==> src/rtl/rs_mult_pkg.sv <==
// Shared types and constants for the serial right-shift multiplier sequencer.
package rs_mult_pkg;

  typedef enum logic [1:0] {
    ST_IDLE  = 2'd0,
    ST_SHIFT = 2'd1,
    ST_DONE  = 2'd2
  } rs_state_e;

  localparam int RS_N_DEFAULT = 6;
  localparam int RS_PERF_W    = 16;

  // Counter width able to hold the values 0..n.
  function automatic int rs_cw(input int n);
    return $clog2(n + 1);
  endfunction

endpackage

==> src/rtl/rs_mult_dp.sv <==
// One-bit shift-add datapath step: P <= (P + (x ? y<<N : 0)) >> 1, summed at 2N+1 bits.
module rs_mult_dp
  import rs_mult_pkg::*;
#(
  parameter int N = RS_N_DEFAULT
) (
  input  logic           clk,
  input  logic           rst,
  input  logic           clr,
  input  logic           step,
  input  logic           x_bit,
  input  logic [N-1:0]   y_in,
  output logic [2*N-1:0] p_next
);

  logic [N-1:0]   y_r;
  logic [2*N-1:0] p_r;
  logic [2*N:0]   addend_s;
  logic [2*N:0]   sum_s;

  // Multiplicand aligned to the upper half; the extra top bit keeps the carry.
  always_comb begin
    addend_s = {(2*N+1){1'b0}};
    if (x_bit) begin
      addend_s = {1'b0, y_r, {N{1'b0}}};
    end else begin
      addend_s = {(2*N+1){1'b0}};
    end
    sum_s  = {1'b0, p_r} + addend_s;
    p_next = sum_s[2*N:1];
  end

  // Partial-product and multiplicand registers.
  always_ff @(posedge clk) begin
    if (rst) begin
      y_r <= {N{1'b0}};
      p_r <= {(2*N){1'b0}};
    end else if (clr) begin
      y_r <= y_in;
      p_r <= {(2*N){1'b0}};
    end else if (step) begin
      p_r <= p_next;
    end
  end

endmodule

==> src/rtl/rs_mult_seq.sv <==
// Sequencer for the serial shift-add multiplier: handshake, FSM, x shift register.
// Optional feature macro RS_MULT_PERF_CNT_EN adds a 16-bit completed-product counter.
module rs_mult_seq
  import rs_mult_pkg::*;
#(
  parameter int N  = RS_N_DEFAULT,
  parameter int CW = rs_cw(N)
) (
  input  logic           clk,
  input  logic           rst,
  input  logic           in_valid,
  output logic           in_ready,
  input  logic [N-1:0]   in_x,
  input  logic [N-1:0]   in_y,
  output logic           out_valid,
  input  logic           out_ready,
  output logic [2*N-1:0] out_p,
  output logic           busy,
  output logic [CW-1:0]  count_out
`ifdef RS_MULT_PERF_CNT_EN
  ,
  output logic [RS_PERF_W-1:0] perf_cnt
`else
`endif
);

  localparam logic [1:0] IDLE  = ST_IDLE;
  localparam logic [1:0] SHIFT = ST_SHIFT;
  localparam logic [1:0] DONE  = ST_DONE;

  logic [1:0]     state_r;
  logic [CW-1:0]  count_r;
  logic [N-1:0]   xreg_r;
  logic [2*N-1:0] out_p_r;
  logic           in_ready_r;
  logic           out_valid_r;
  logic           busy_r;
  logic           accept_s;
  logic           step_s;
  logic           last_s;
  logic           handshake_s;
  logic [2*N-1:0] p_next_s;

  // Control decodes from registered state.
  always_comb begin
    accept_s    = in_valid && in_ready_r;
    step_s      = (state_r == SHIFT);
    last_s      = step_s && (count_r == CW'(N - 1));
    handshake_s = out_valid_r && out_ready;
  end

  rs_mult_dp #(.N(N)) u_dp (
    .clk    (clk),
    .rst    (rst),
    .clr    (accept_s),
    .step   (step_s),
    .x_bit  (xreg_r[0]),
    .y_in   (in_y),
    .p_next (p_next_s)
  );

  // FSM, shift counter, multiplier shift register and registered outputs.
  always_ff @(posedge clk) begin
    if (rst) begin
      state_r     <= IDLE;
      count_r     <= {CW{1'b0}};
      xreg_r      <= {N{1'b0}};
      out_p_r     <= {(2*N){1'b0}};
      in_ready_r  <= 1'b1;
      out_valid_r <= 1'b0;
      busy_r      <= 1'b0;
    end else begin
      case (state_r)
        IDLE: begin
          if (accept_s) begin
            state_r    <= SHIFT;
            xreg_r     <= in_x;
            count_r    <= {CW{1'b0}};
            in_ready_r <= 1'b0;
            busy_r     <= 1'b1;
          end
        end
        SHIFT: begin
          xreg_r  <= xreg_r >> 1;
          count_r <= count_r + CW'(1);
          // Final step: capture the completed product straight from the adder.
          if (last_s) begin
            state_r     <= DONE;
            busy_r      <= 1'b0;
            out_valid_r <= 1'b1;
            out_p_r     <= p_next_s;
          end
        end
        DONE: begin
          if (handshake_s) begin
            state_r     <= IDLE;
            out_valid_r <= 1'b0;
            count_r     <= {CW{1'b0}};
            in_ready_r  <= 1'b1;
          end
        end
        default: begin
          state_r     <= IDLE;
          count_r     <= {CW{1'b0}};
          in_ready_r  <= 1'b1;
          out_valid_r <= 1'b0;
          busy_r      <= 1'b0;
        end
      endcase
    end
  end

  assign in_ready  = in_ready_r;
  assign out_valid = out_valid_r;
  assign out_p     = out_p_r;
  assign busy      = busy_r;
  assign count_out = count_r;

`ifdef RS_MULT_PERF_CNT_EN
  logic [RS_PERF_W-1:0] perf_r;

  // Completed-product counter; wraps naturally at the top of its range.
  always_ff @(posedge clk) begin
    if (rst) begin
      perf_r <= {RS_PERF_W{1'b0}};
    end else if (handshake_s) begin
      perf_r <= perf_r + RS_PERF_W'(1);
    end
  end

  assign perf_cnt = perf_r;
`else
  // No completed-product counter in this build.
`endif

endmodule
==> config.mk <==
export PLATFORM = ihp-sg13g2
export DESIGN_NAME = rs_mult_seq
export DESIGN_NICKNAME = d
export VERILOG_FILES = /design/src/rtl/rs_mult_pkg.sv /design/src/rtl/rs_mult_dp.sv /design/src/rtl/rs_mult_seq.sv
export SDC_FILE = /design/constraint.sdc
export NUM_CORES = 1
export LEC_CHECK = 0
export BUFFER_PORTS_ARGS = -buffer_cell sg13g2_buf_2
export CORE_MARGIN = 17
export CORE_UTILIZATION = 35
export CTS_BUF_LIST = sg13g2_buf_4 sg13g2_buf_8 sg13g2_buf_16
export CTS_CLUSTER_SIZE = 7
export DETAILED_ROUTE_END_ITERATION = 12
export PLACE_DENSITY = 0.52
export REMOVE_ABC_BUFFERS = 1
export SLEW_MARGIN = 20
export SYNTH_ARGS = -nofsm -noshare
export SYNTH_HDL_FRONTEND = slang
export SYNTH_SLANG_ARGS = --single-unit
==> constraint.sdc <==
create_clock -name clk -period 1.05 [get_ports clk]
set_input_delay 0.1575 -clock clk [delete_from_list [all_inputs] [get_ports clk]]
set_output_delay 0.1575 -clock clk [all_outputs]
set_load 0.05 [all_outputs]
==> summary.md, run 1 <==
| Metric | Value |
|---|---|
| Hold Path Origin | in_y[2] |
| Seq cells post-synth | 43 |
| Hold Path End | u_dp.y_r[2] |
| Synth Warn # | 1 |
| Crit-path cells | a22oi_1, o21ai_1, buf_1, nand2_2, a21oi_2, or4_2, nand3_1 |
| DRT iter0 DRCs | around 110 |
| Fill count | roughly 750 |
| Top_reg_cell synth | dfrbpq_1 |
| Worst Setup End Kind | flop |
| Hold Crit Depth | 3 |
| Layout Utilization | around 46% |
| Worst path slowest cell | or4_2 |
| Die height | ~140 um |
| Tcrit/Tclk final | 102% |
| Core Area | between 0.01 and 0.015 mm2 |
| Vias post-DR | approximately 2100 |
| I/O Buffers | 33 |
| WL final | 7810 um |
| Final Critical Period | about 1.1 ns |
| Vias per inst | between 5 and 6 |
| Worst setup margin | -0.0205 ns |
| Post-Route Setup TNS | -0.0319 ns |
| Post-route ant nets | 0 |
| Initial antenna violation count | 0 |
| Startpoint Class | flop |
| CTS HTree Levels | 3 |
| # Max-Cap Violations | 0 |
| Num rows | 28 |
| Final hold violation count | 0 |
| CTS tree | done |
| Hold_ws | 0.0899 ns |
| Worst R2R Setup Slack | -0.02 ns |
| Max Slew Vio Count | 0 |
| Worst Path Required | 1.16 ns |
| GP Congestion | 0.476 |
| Crit-path max FO | 5 |
| Vias in the first global route | 2079 |
| Layout area overhead | 25.4% |
| Worst path arrival time | ~1.2 ns |
| Final setup viols | 2 |
| Wire per inst | 19.4 um |
| Run status | complete, but fails checks |
| Clk buf depth | 2 |
| # IOs | 34 |
| Proportion of layout cells with a drive suffix above 1 | ~18% |
| Fin nets | around 420 |
| Seq/Total Area, Yosys | 49.9% |
| Clock transition at path regs | ~0.05 ns |
| Max Clk Rate | 0.934 GHz |
| ANT cells | 0 |
| Metal4 wire len | 73 um |
| First-pass GRT wire length | about 12000 um |
| DR top layer | Metal4 |
| Skew-Pair Late Insertion Delay | approximately 0.23 ns |
| N_taps | 0 |
| RSZ-0062 raised after global routing | yes |
| Placed cell area | between 0.004 and 0.005 mm2 |
| Critical R2R Launch | u_dp.p_r[7] |
| WL Metal2 | about 4000 um |
| Worst-Margin Slew | about 0.28 ns |
| Post-synthesis instance total | approximately 270 |
| Pin count of the biggest net entering global routing | 9 |
| Die X | around 140 um |
| Worst Hold Class | in -> reg |
| CP peak stage delay | approximately 0.24 ns |
| Cell leakage power | ~410 nW |
| Initial Util | between 30% and 40% |
| R2R depth | 7 |
| FF+latch area | roughly 0.0021 mm2 |
| Slew HR | 88.7% |
| PwrDens | between 600 and 700 mW/mm2 |
| GR Util All Layers | around 5.4% |
| Yosys cell types | 29 |
| CTS root buffer | buf_4 |
| Failing checks | negative setup slack |
| Gr ovfl total | 0 |
| Critical path type | reg -> reg |
| Total die area | 0.0207 mm2 |
| Critical R2R Capture | out_p[10] |
| Syn Std Cell Area | approximately 0.0042 mm2 |
| Area of the multi-input gates | around 0.0019 mm2 |
| Peak VDD IR | 8550 uV |
| Finished Cell Area | ~0.0053 mm2 |
| Avg Inst Size Synth | roughly 15 um2 |
| TritonCTS Buffers | 9 |
| Pins over their fanout limit | 0 |
| Final Skew | about 0.0064 ns |
| Clock Sinks | 43 |
| DR DRC count | 0 |
| DP HPWL | 6040 um |
| Metal3 wire len | roughly 3800 um |
| Drt pass-1 iters | 4 |
| Design Power | around 3.4 mW |
| Hold Buf Count CTS | 0 |
==> cells in the final DEF (no fill, tap or decap) <==
cell type	count
a21o_1	3
a21oi_1	29
a21oi_2	4
a221oi_1	1
a22oi_1	4
and2_1	6
and2_2	1
and3_1	2
and4_1	1
buf_1	44
buf_2	37
buf_4	11
buf_8	4
dfrbpq_1	39
dfrbpq_2	4
inv_1	11
nand2_1	52
nand2_2	2
nand2b_1	1
nand2b_2	1
nand3_1	17
nand3b_1	3
nand4_1	5
nor2_1	29
nor2_2	4
nor2b_1	2
nor3_1	6
nor3_2	1
o21ai_1	24
or2_1	3
or4_2	2
tiehi	43
xnor2_1	3
xor2_1	3
==> how the worst max path moves through the flow <==
| stage | startpoint | endpoint | slack, ns | cells after the start |
|---|---|---|---|---|
| after floorplan | state_r[1] | out_p[9] | -0.29 | 6 |
| after detailed placement | u_dp.y_r[1] | u_dp.p_r[10] | -0.01 | 6 |
| after global placement | u_dp.y_r[1] | out_p[10] | 0.02 | 6 |
| after global routing | u_dp.y_r[1] | u_dp.p_r[8] | -0.07 | 7 |
| final | u_dp.p_r[7] | out_p[10] | -0.02 | 7 |
| after CTS | u_dp.p_r[6] | u_dp.p_r[8] | 0.002 | 7 |
==> critical path: cells and delay by family, from the launching register on <==
kind,cells,cell delay [ns]
simple gates,3,0.33
buf+inv,1,0.10
compound gates,3,0.32
flops,1,0.19
==> kinds of logic (layout without fill, tap and decap cells) <==
| logic type | after synthesis | count (layout) | share of synthesized area [%] |
|---|---|---|---|
| DFF | 43 | 43 | 49.9 |
| AOI/OAI and AO/OA | 65 | 65 | 14.8 |
| and+or+nand+nor | 138 | 138 | 27.1 |
| xor gates and xnor gates | 6 | 6 | 2.06 |
| buffers and inverters | 21 | 107 | 5.97 |
| other | 1 | 43 | 0.172 |
==> power by group <==
group	total (mW)	internal [mW]	switching, mW
logic	0.345	0.133	0.212
clock network	0.715	0.329	0.385
registers	2.33	2.29	0.0349
total	3.39	2.75	0.632
==> metrics by stage <==
stage                     worst slack (ns)  std cells
final                              -0.0205        402
after global routing               -0.0725        402
after CTS                          0.00171        395
after detailed placement           -0.0117        380
after global placement              0.0158        380
after floorplan                     -0.293        301
==> routing by layer <==
metal | vias to the layer above | global-route usage, %
Metal2 | 876 | 12.3
Metal3 | 17 | 9.68
Metal4 | 0 | 0
Metal1 | 1173 | -
Metal5 | - | 0
==> state kept, by name (all words and copies together) (netlist names) <==
| name | flops |
|---|---|
| state_r | 2 |
| xreg_r | 6 |
| in_ready | 1 |
| count_out | 3 |
| out_valid | 1 |
| u_dp.p_r | 11 |
| u_dp.y_r | 6 |
| out_p | 12 |
| busy | 1 |
==> Yosys cell counts (all sizes together) (2+ instances only) <==
cell type	n	area (um2)
and3	2	25.4
a21o	3	38.1
xnor2	3	43.5
a22oi	4	43.4
nand3b	3	38.1
a21oi	33	310
nand2b	2	18.1
nor2	33	243
nand3	17	154
dfrbpq	43	2110
nor2b	2	18.1
and2	7	63.5
buf	15	220
nor3	7	63.5
o21ai	24	218
or2	3	27.2
nand2	54	392
inv	6	32.7
xor2	3	43.5
nand4	5	54.4
or4	2	32.7
==> repair_timing <==
item / CTS / global route
pin swaps: 3 / 17
setup buffers: 1 / 8
gates resized for setup: 1 / 17
setup endpoints to repair: 4 / 25
hold endpoints to repair: 0 / 0
==> cell type report <==
type / count / area share, %
Sequential cell: 43 / 39.9
Inverter: 6 / 0.617
Timing Repair Buffer: 87 / 14.7
Clock inverter: 5 / 0.514
Clock buffer: 9 / 2.47
Multi-Input combinational cell: 209 / 35.9
Tie cell: 43 / 5.89
(Power assumes the default switching activity.)
==> run 2: changes to the inputs <==
--- a/config.mk
+++ b/config.mk
@@ -11,9 +11,10 @@
 export CTS_BUF_LIST = sg13g2_buf_4 sg13g2_buf_8 sg13g2_buf_16
 export CTS_CLUSTER_SIZE = 7
 export DETAILED_ROUTE_END_ITERATION = 12
-export PLACE_DENSITY = 0.52
+export PLACE_DENSITY = 0.51
 export REMOVE_ABC_BUFFERS = 1
 export SLEW_MARGIN = 20
 export SYNTH_ARGS = -nofsm -noshare
 export SYNTH_HDL_FRONTEND = slang
+export SYNTH_HIERARCHICAL = 1
 export SYNTH_SLANG_ARGS = --single-unit
==> constraint.sdc (replaced) <==
create_clock -name clk -period 1.05 [get_ports clk]
set_input_delay 0.0525 -clock clk [delete_from_list [all_inputs] [get_ports clk]]
set_output_delay 0.0525 -clock clk [all_outputs]
set_load 0.05 [all_outputs]
==> run 2 against run 1 <==
The run still ends with negative setup slack unresolved. Via count rose by 6.3%. Routed wire length rose by 5.7%. Sequential power barely moved. Register-to-register slack got worse by 0.15 ns. Utilization fell by 0.29 points. Setup slack got worse by 0.15 ns. Area after synthesis rose by 6.3%. Clock skew barely moved. Power rose by 0.76%. Critical endpoint unchanged. Largest power group unchanged. Highest routed layer unchanged.
==> summary.md, run 2 <==
| Metric | Value |
|---|---|
| Run status | complete, but fails checks |
| Failing checks | negative setup slack |
| Die height | 147 um (+2.4%) |
| Yosys cell types | 37 (+28%) |
| Gate power share | 10.9% (+0.7 points) |
| Clock power frac | 21.4% (+0.3 points) |
| Critical path type | reg -> reg |
| Critical path's most frequent cell | o21ai_1 |
| Placed cell count | 396 (+4.2%) |
| Cell Int Power | 2.77 mW (+0.65%) |
| Initial antenna violation count | 0 (unchanged) |
| DP HPWL | 6380 um (+5.6%) |
| Worst-Margin Slew | 0.220 ns (-0.0618 ns) |
| Fill count | 790 (+5.2%) |
| Largest family of logic cells by synthesized area | simple AND/OR/NAND/NOR gates |
| Worst Setup End Kind | flop |
| Top post-synthesis cells by area | dfrbpq_1, nand2_1, a21oi_1 |
| R2R depth | 9 (+2) |
| Seq cells post-synth | 43 (unchanged) |
| Layout area overhead | 25.2% |
| Max reg flops | 12 (unchanged) |
| Worst Hold Class | in -> reg |
| Simple-gate share of the synthesized area | 26.9% (-0.27 points) |
| Worst Path Required | 1.16 ns (about the same) |
| Final setup viols | 10 (+8) |
| Placed cell area | 0.00524 mm2 (+4.9%) |
| Yosys top cell by area | dfrbpq_1 |
| Top cell type's share of synthesized area | 46.9% (-2.9 points) |
| Cell leakage power | 438 nW (+8.1%) |
| Crit-path max FO | 4 (-1) |
| FF+latch area | 0.00211 mm2 (-0.17%) |
| Crit-path cells | a22oi_1, o21ai_1, buf_1, a21o_2, nand2_2, mux2_1, o21ai_1, nand2_1, a21oi_1 |
| Max Slew Vio Count | 0 (unchanged) |
| Layout Utilization | 45.4% (-0.29 points) |
| Top post-synthesis cells by count | nand2_1, dfrbpq_1, a21oi_1, nor2_1, buf_1 |
| Flop pwr share | 67.7% (-1.0 points) |
| Top_reg_cell synth | dfrbpq_1 |
| GP Congestion | 0.474 (-0.44%) |
| CP peak stage delay | 0.20 ns (-0.04 ns) |
| Tcrit/Tclk final | 117% (+15 points) |
| Gr ovfl total | 0 (unchanged) |
| # Max-Cap Violations | 0 (unchanged) |
| Wire per inst | 19.5 um (+0.44%) |
| Most frequent cells in the layout | nand2_1, tiehi, dfrbpq_1, buf_2, buf_1 |
| Startpoint Class | flop |
| Net Sw Power | 639 uW (+1.2%) |
| Synth Warn # | 4 (+3) |
| GR Util All Layers | 5.53% (+0.092 points) |
| Die X | 147 um (+2.4%) |
| PwrDens | 608 mW/mm2 (-5.0%) |
| Sw frac | 18.7% (+0.089 points) |
| Critical R2R Capture | out_p[10] |
| # IOs | 34 (unchanged) |
| Most common cell in the synthesized netlist | nand2_1 |
| Final Critical Period | 1.23 ns (+0.155 ns) |
| Pins over their fanout limit | 0 (unchanged) |
| CP startpoint | u_dp/p_r[7] |
| Pin count of the biggest net entering global routing | 9 (unchanged) |
| Clk buf depth | 2 (unchanged) |
| Post-synthesis mux area share | 3.48% (+3.5 points) |
| Hold_ws | 0.0207 ns (-0.0693 ns) |
| Post-route ant nets | 0 (unchanged) |
| Post-synthesis instance total | 300 (+9.5%) |
| Slew HR | 91.2% (+2.5 points) |
| Area of the multi-input gates | 0.00212 mm2 (+11%) |
| Post-synthesis xor/xnor area fraction | 2.26% (+0.20 points) |
| Vias in the first global route | 2292 (+10%) |
| Pre-CTS setup slack | -0.134 ns (-0.122 ns) |
| Post-synthesis compound-gate area fraction | 13.5% (-1.3 points) |
| Critical Path Stages | 9 (+2) |
| ANT cells | 0 (unchanged) |
| Finished Layout Cells | 423 (+5.2%) |
| CTS HTree Levels | 3 (unchanged) |
| Crit path buffers/inverters | 1 (unchanged) |
| Total die area | 0.0217 mm2 (+4.8%) |
| Worst path slowest cell | dfrbpq_2 |
| WL final | 8250 um (+5.7%) |
| Syn Std Cell Area | 0.00449 mm2 (+6.3%) |
| Num rows | 29 (+3.6%) |
| First-pass GRT wire length | 13600 um (+9.0%) |
| Proportion of layout cells with a drive suffix above 1 | 18.9% (+1.3 points) |
| CTS root buffer | buf_4 |
| N_taps | 0 (unchanged) |
| Critical R2R Launch | u_dp/p_r[7] |
| Final Skew | 0.00649 ns (+0.000111 ns) |
| Clock Sinks | 43 (unchanged) |
| RSZ-0062 raised after global routing | yes |
| Seq/Total Area, Yosys | 46.9% (-2.9 points) |
| Delay-heaviest family, CP | compound AO/OA/AOI/OAI gates |
| Final hold violation count | 0 (unchanged) |
| Most common library cell in the layout ignoring fill and taps | nand2_1 |
| Avg Inst Size Synth | 15.0 um2 (-2.9%) |
| Clock transition at path regs | 0.05 ns (about the same) |
| Initial Util | 36.3% (-0.16 points) |
| Max Clk Rate | 0.816 GHz (-13%) |
| Finished Cell Area | 0.00562 mm2 (+6.1%) |
| Skew-Pair Late Insertion Delay | 0.24 ns (about the same) |
| Peak VDD IR | 4840 uV (-43%) |
| DRT iter0 DRCs | 150 (+42%) |
| CP endpoint | out_p[10] |
| I/O Buffers | 33 (unchanged) |
| Vias per inst | 5.19 (+1.1%) |
| CTS tree | done |
| Worst path arrival time | 1.33 ns (+0.15 ns) |
| Vias post-DR | 2197 (+6.3%) |
| Fin nets | 436 (+5.1%) |
| TritonCTS Buffers | 9 (unchanged) |
| Worst setup margin | -0.175 ns (-0.155 ns) |
| DR DRC count | 0 (unchanged) |
| Drt pass-1 iters | 4 (unchanged) |
| Core Area | 0.0124 mm2 (+6.8%) |
| Worst R2R Setup Slack | -0.18 ns (-0.15 ns) |
run 2: area by class of cell:
| cell class | instances | share of cell area (%) |
|---|---|---|
| timing repair buffer | 90 | 15.1 |
| inverter | 11 | 1.29 |
| clock inverter | 5 | 0.485 |
| tie | 43 | 5.56 |
| sequential | 43 | 37.6 |
| multi-input combinational | 222 | 37.7 |
| clock buffer | 9 | 2.33 |
run 2: tightest hold or removal path, stage by stage:
cell and delay, ns:
buf_2 0.06, a22oi_1 0.07, nor2_1 0.04
run 2: repair_timing:
action / 4_1_cts / 5_1_grt
hold buffers: 6 / 1
setup buffers: 4 / 4
endpoints found under the setup margin: 8 / 11
endpoints found under the hold margin: 6 / 1
pin swaps: 7 / 10
resized for setup: 9 / 5
run 2: logic make-up (layout without fill, tap and decap cells):
| group | after synthesis | count (layout) |
|---|---|---|
| flip-flops | 43 | 43 |
| multiplexers | 8 | 8 |
| buffers and inverters | 33 | 115 |
| XOR/XNOR | 7 | 7 |
| AO/OA/AOI/OAI | 62 | 62 |
| other | 2 | 43 |
| AND/OR/NAND/NOR | 145 | 145 |
run 2: per-layer routing:
metal | routed length [um] | track usage [%]
Metal5 | 0 | 0
Metal4 | 88 | 0
Metal3 | 3720 | 8.93
Metal2 | 4440 | 13.7
run 2: stage by stage:
step                power, mW  TNS, ns
floorplan                2.54    -1.31
global placement         2.68   -0.439
detailed placement       2.69   -0.645
CTS                      3.45   -0.695
global route             3.57    -1.92
finish                   3.41    -1.05
run 2: worst min-delay path by stage:
| stage | startpoint | cells past startpoint | endpoint |
|---|---|---|---|
| final | in_x[5] | 3 | xreg_r[5] |
| after global routing | in_x[5] | 3 | xreg_r[5] |
| after CTS | rst | 2 | out_valid |
| after detailed placement | in_y[5] | 3 | u_dp/y_r[5] |
| after global placement | in_y[5] | 3 | u_dp/y_r[5] |
| after floorplan | rst | 1 | out_p[9] |
run 2: power by group through the flow:
stage	logic, mW	registers [mW]	clock network (mW)
floorplan	0.182	2.36	0
global placement	0.347	2.34	0
detailed placement	0.348	2.34	0
CTS	0.368	2.31	0.768
global route	0.415	2.31	0.846
finish	0.370	2.31	0.731
==> run 3: changes to the inputs <==
==> constraint.sdc (replaced) <==
create_clock -name clk -period 1.05 [get_ports clk]
set_input_delay 0 -clock clk [delete_from_list [all_inputs] [get_ports clk]]
set_output_delay 0 -clock clk [all_outputs]
set_load 0.05 [all_outputs]
==> run 3 against run 2 <==
The flow still finishes with violations (negative setup slack). Design area stayed put. Global-route usage increased by 0.055 points. Count of clock-buffer cells in the layout unchanged. Utilization stayed put. Non-clock buffer count stayed put.
==> summary.md, run 3 (synthesis results as in run 2) <==
| Metric | Value |
|---|---|
| Run status | complete, but fails checks |
| Failing checks | negative setup slack |
| Final hold violation count | 0 (unchanged) |
| Max Slew Vio Count | 0 (unchanged) |
| Clock transition at path regs | 0.05 ns (about the same) |
| Fill count | 792 (+0.25%) |
| Design Power | 3.41 mW (-0.14%) |
| DR DRC count | 0 (unchanged) |
| CTS root buffer | buf_4 |
| Core Area | 0.0124 mm2 (unchanged) |
| Initial antenna violation count | 0 (unchanged) |
| GR Util All Layers | 5.58% (+0.055 points) |
| Slew HR | 90.9% (-0.29 points) |
| Delay-heaviest family, CP | compound AO/OA/AOI/OAI gates |
| Final Critical Period | 1.22 ns (-0.00698 ns) |
| First-pass GRT wire length | 13800 um (+2.0%) |
| Tcrit/Tclk final | 116% (-0.66 points) |
| CTS tree | done |
| Vias post-DR | 2206 (+0.41%) |
| Max reg flops | 12 (unchanged) |
| Hold_ws | 0.0414 ns (+0.0208 ns) |
| Pins over their fanout limit | 0 (unchanged) |
| Gr ovfl total | 0 (unchanged) |
| Crit-path cells | a22oi_1, o21ai_1, a221oi_1, nor3_2, mux2_1, o21ai_1, nand2_1, a21oi_1 |
| Final Skew | 0.00640 ns (-0.0000917 ns) |
| CTS HTree Levels | 3 (unchanged) |
| Clk buf depth | 2 (unchanged) |
| I/O Buffers | 33 (unchanged) |
| Total die area | 0.0217 mm2 (unchanged) |
| Cell leakage power | 441 nW (+0.57%) |
| DRT iter0 DRCs | 100 (-33%) |
| Finished Layout Cells | 423 (unchanged) |
| Area of the multi-input gates | 0.00211 mm2 (-0.43%) |
| Max Clk Rate | 0.821 GHz (+0.57%) |
| Die height | 147 um (unchanged) |
| Layout area overhead | 25.2% (unchanged) |
| Crit-path max FO | 3 (-1) |
| Num rows | 29 (unchanged) |
| Skew-Pair Late Insertion Delay | 0.23 ns (about the same) |
| # Max-Cap Violations | 0 (unchanged) |
| Wire per inst | 19.3 um (-0.93%) |
| DP HPWL | 6360 um (-0.20%) |
| Fin nets | 436 (unchanged) |
| FF+latch area | 0.00211 mm2 (unchanged) |
| N_taps | 0 (unchanged) |
| Most common library cell in the layout ignoring fill and taps | nand2_1 |
| # IOs | 34 (unchanged) |
| Worst path slowest cell | dfrbpq_2 |
| RSZ-0062 raised after global routing | yes |
| Vias per inst | 5.22 (+0.41%) |
| Post-route ant nets | 0 (unchanged) |
| Placed cell count | 396 (unchanged) |
| Worst Setup End Kind | flop |
| WL final | 8170 um (-0.93%) |
| Die X | 147 um (unchanged) |
| Crit path buffers/inverters | 0 (-1) |
| Most frequent cells in the layout | nand2_1, tiehi, dfrbpq_1, buf_2, buf_1 |
| Pre-CTS setup slack | -0.143 ns (-0.00954 ns) |
| ANT cells | 0 (unchanged) |
| Worst Hold Class | in -> reg |
| Final setup viols | 10 (unchanged) |
| Initial Util | 36.3% (unchanged) |
| Worst Path Required | 1.16 ns (about the same) |
| Worst path arrival time | 1.33 ns (about the same) |
| GP Congestion | 0.474 (-0.13%) |
| PwrDens | 607 mW/mm2 (-0.14%) |
| CP peak stage delay | 0.20 ns (about the same) |
| Critical path's most frequent cell | o21ai_1 |
| Proportion of layout cells with a drive suffix above 1 | 18.7% (-0.24 points) |
| Pin count of the biggest net entering global routing | 9 (unchanged) |
| Drt pass-1 iters | 4 (unchanged) |
| Peak VDD IR | 11600 uV (+140%) |
| TritonCTS Buffers | 9 (unchanged) |
| Worst setup margin | -0.168 ns (+0.00698 ns) |
| Worst-Margin Slew | 0.228 ns (+0.00719 ns) |
| Vias in the first global route | 2304 (+0.52%) |
| Startpoint Class | flop |
| Clock Sinks | 43 (unchanged) |
| Critical path type | reg -> reg |
[run 3: changes by cell type in the layout (fill, tap and decap cells not counted), sizes merged]
cell         delta
buf             -1
dlygate4sd3     +1
[run 3: worst paths after layout]
| path | slack, ns | end | depth (start not counted) | startpoint |
|---|---|---|---|---|
| setup / recovery | -0.17 | out_p[10] | 8 | u_dp/p_r[7] |
| hold / removal | 0.04 | state_r[1] | 4 | out_ready |
| setup reg to reg | -0.17 | out_p[10] | 8 | u_dp/p_r[7] |
| hold reg to reg | 0.30 | out_p[0] | 2 | u_dp/p_r[1] |
[run 3: through the flow]
step	TNS (ns)	utilization [%]	area, um2
finish	-0.844	45.4	5620
global route	-1.73	45.4	5620
CTS	-0.762	45.2	5580
detailed placement	-0.648	42.4	5240
global placement	-0.453	42.4	5240
floorplan	-1.31	-	4560
[run 3: cell type report]
cell class,count,share of cell area [%]
multi-input cells,222,37.5
tie cells,43,5.56
flip-flops and latches,43,37.6
repair buffers,90,15.2
clock buffers,9,2.33
inverters,11,1.32
clock inverters,5,0.485
[run 3: per-layer routing]
layer   GRT usage, %  wire, um
Metal3          8.75      3570
Metal2          14.2      4520
Metal4             0        89
Metal5             0         0
[run 3: worst reg2reg max path, stage by stage (launching register included)]
cell and delay [ns]:
dfrbpq_2 0.20, a22oi_1 0.08, o21ai_1 0.16, a221oi_1 0.14, nor3_2 0.16, mux2_1 0.19, o21ai_1 0.04, nand2_1 0.07
a21oi_1 0.06
[run 3: report_power, final]
group          switching, mW  internal, mW
Combinational          0.208         0.165
Clock                  0.394         0.330
Sequential            0.0302          2.28
Total                  0.632          2.77
[run 3: timing repair]
| action | 4_1_cts | 5_1_grt |
|---|---|---|
| hold buffers | 8 | 0 |
| setup buffers | 5 | 1 |
| endpoints found under the setup margin | 9 | 12 |
| resized for setup | 3 | 9 |
| pin swaps | 6 | 10 |
| hold endpoints to repair | 8 | 0 |
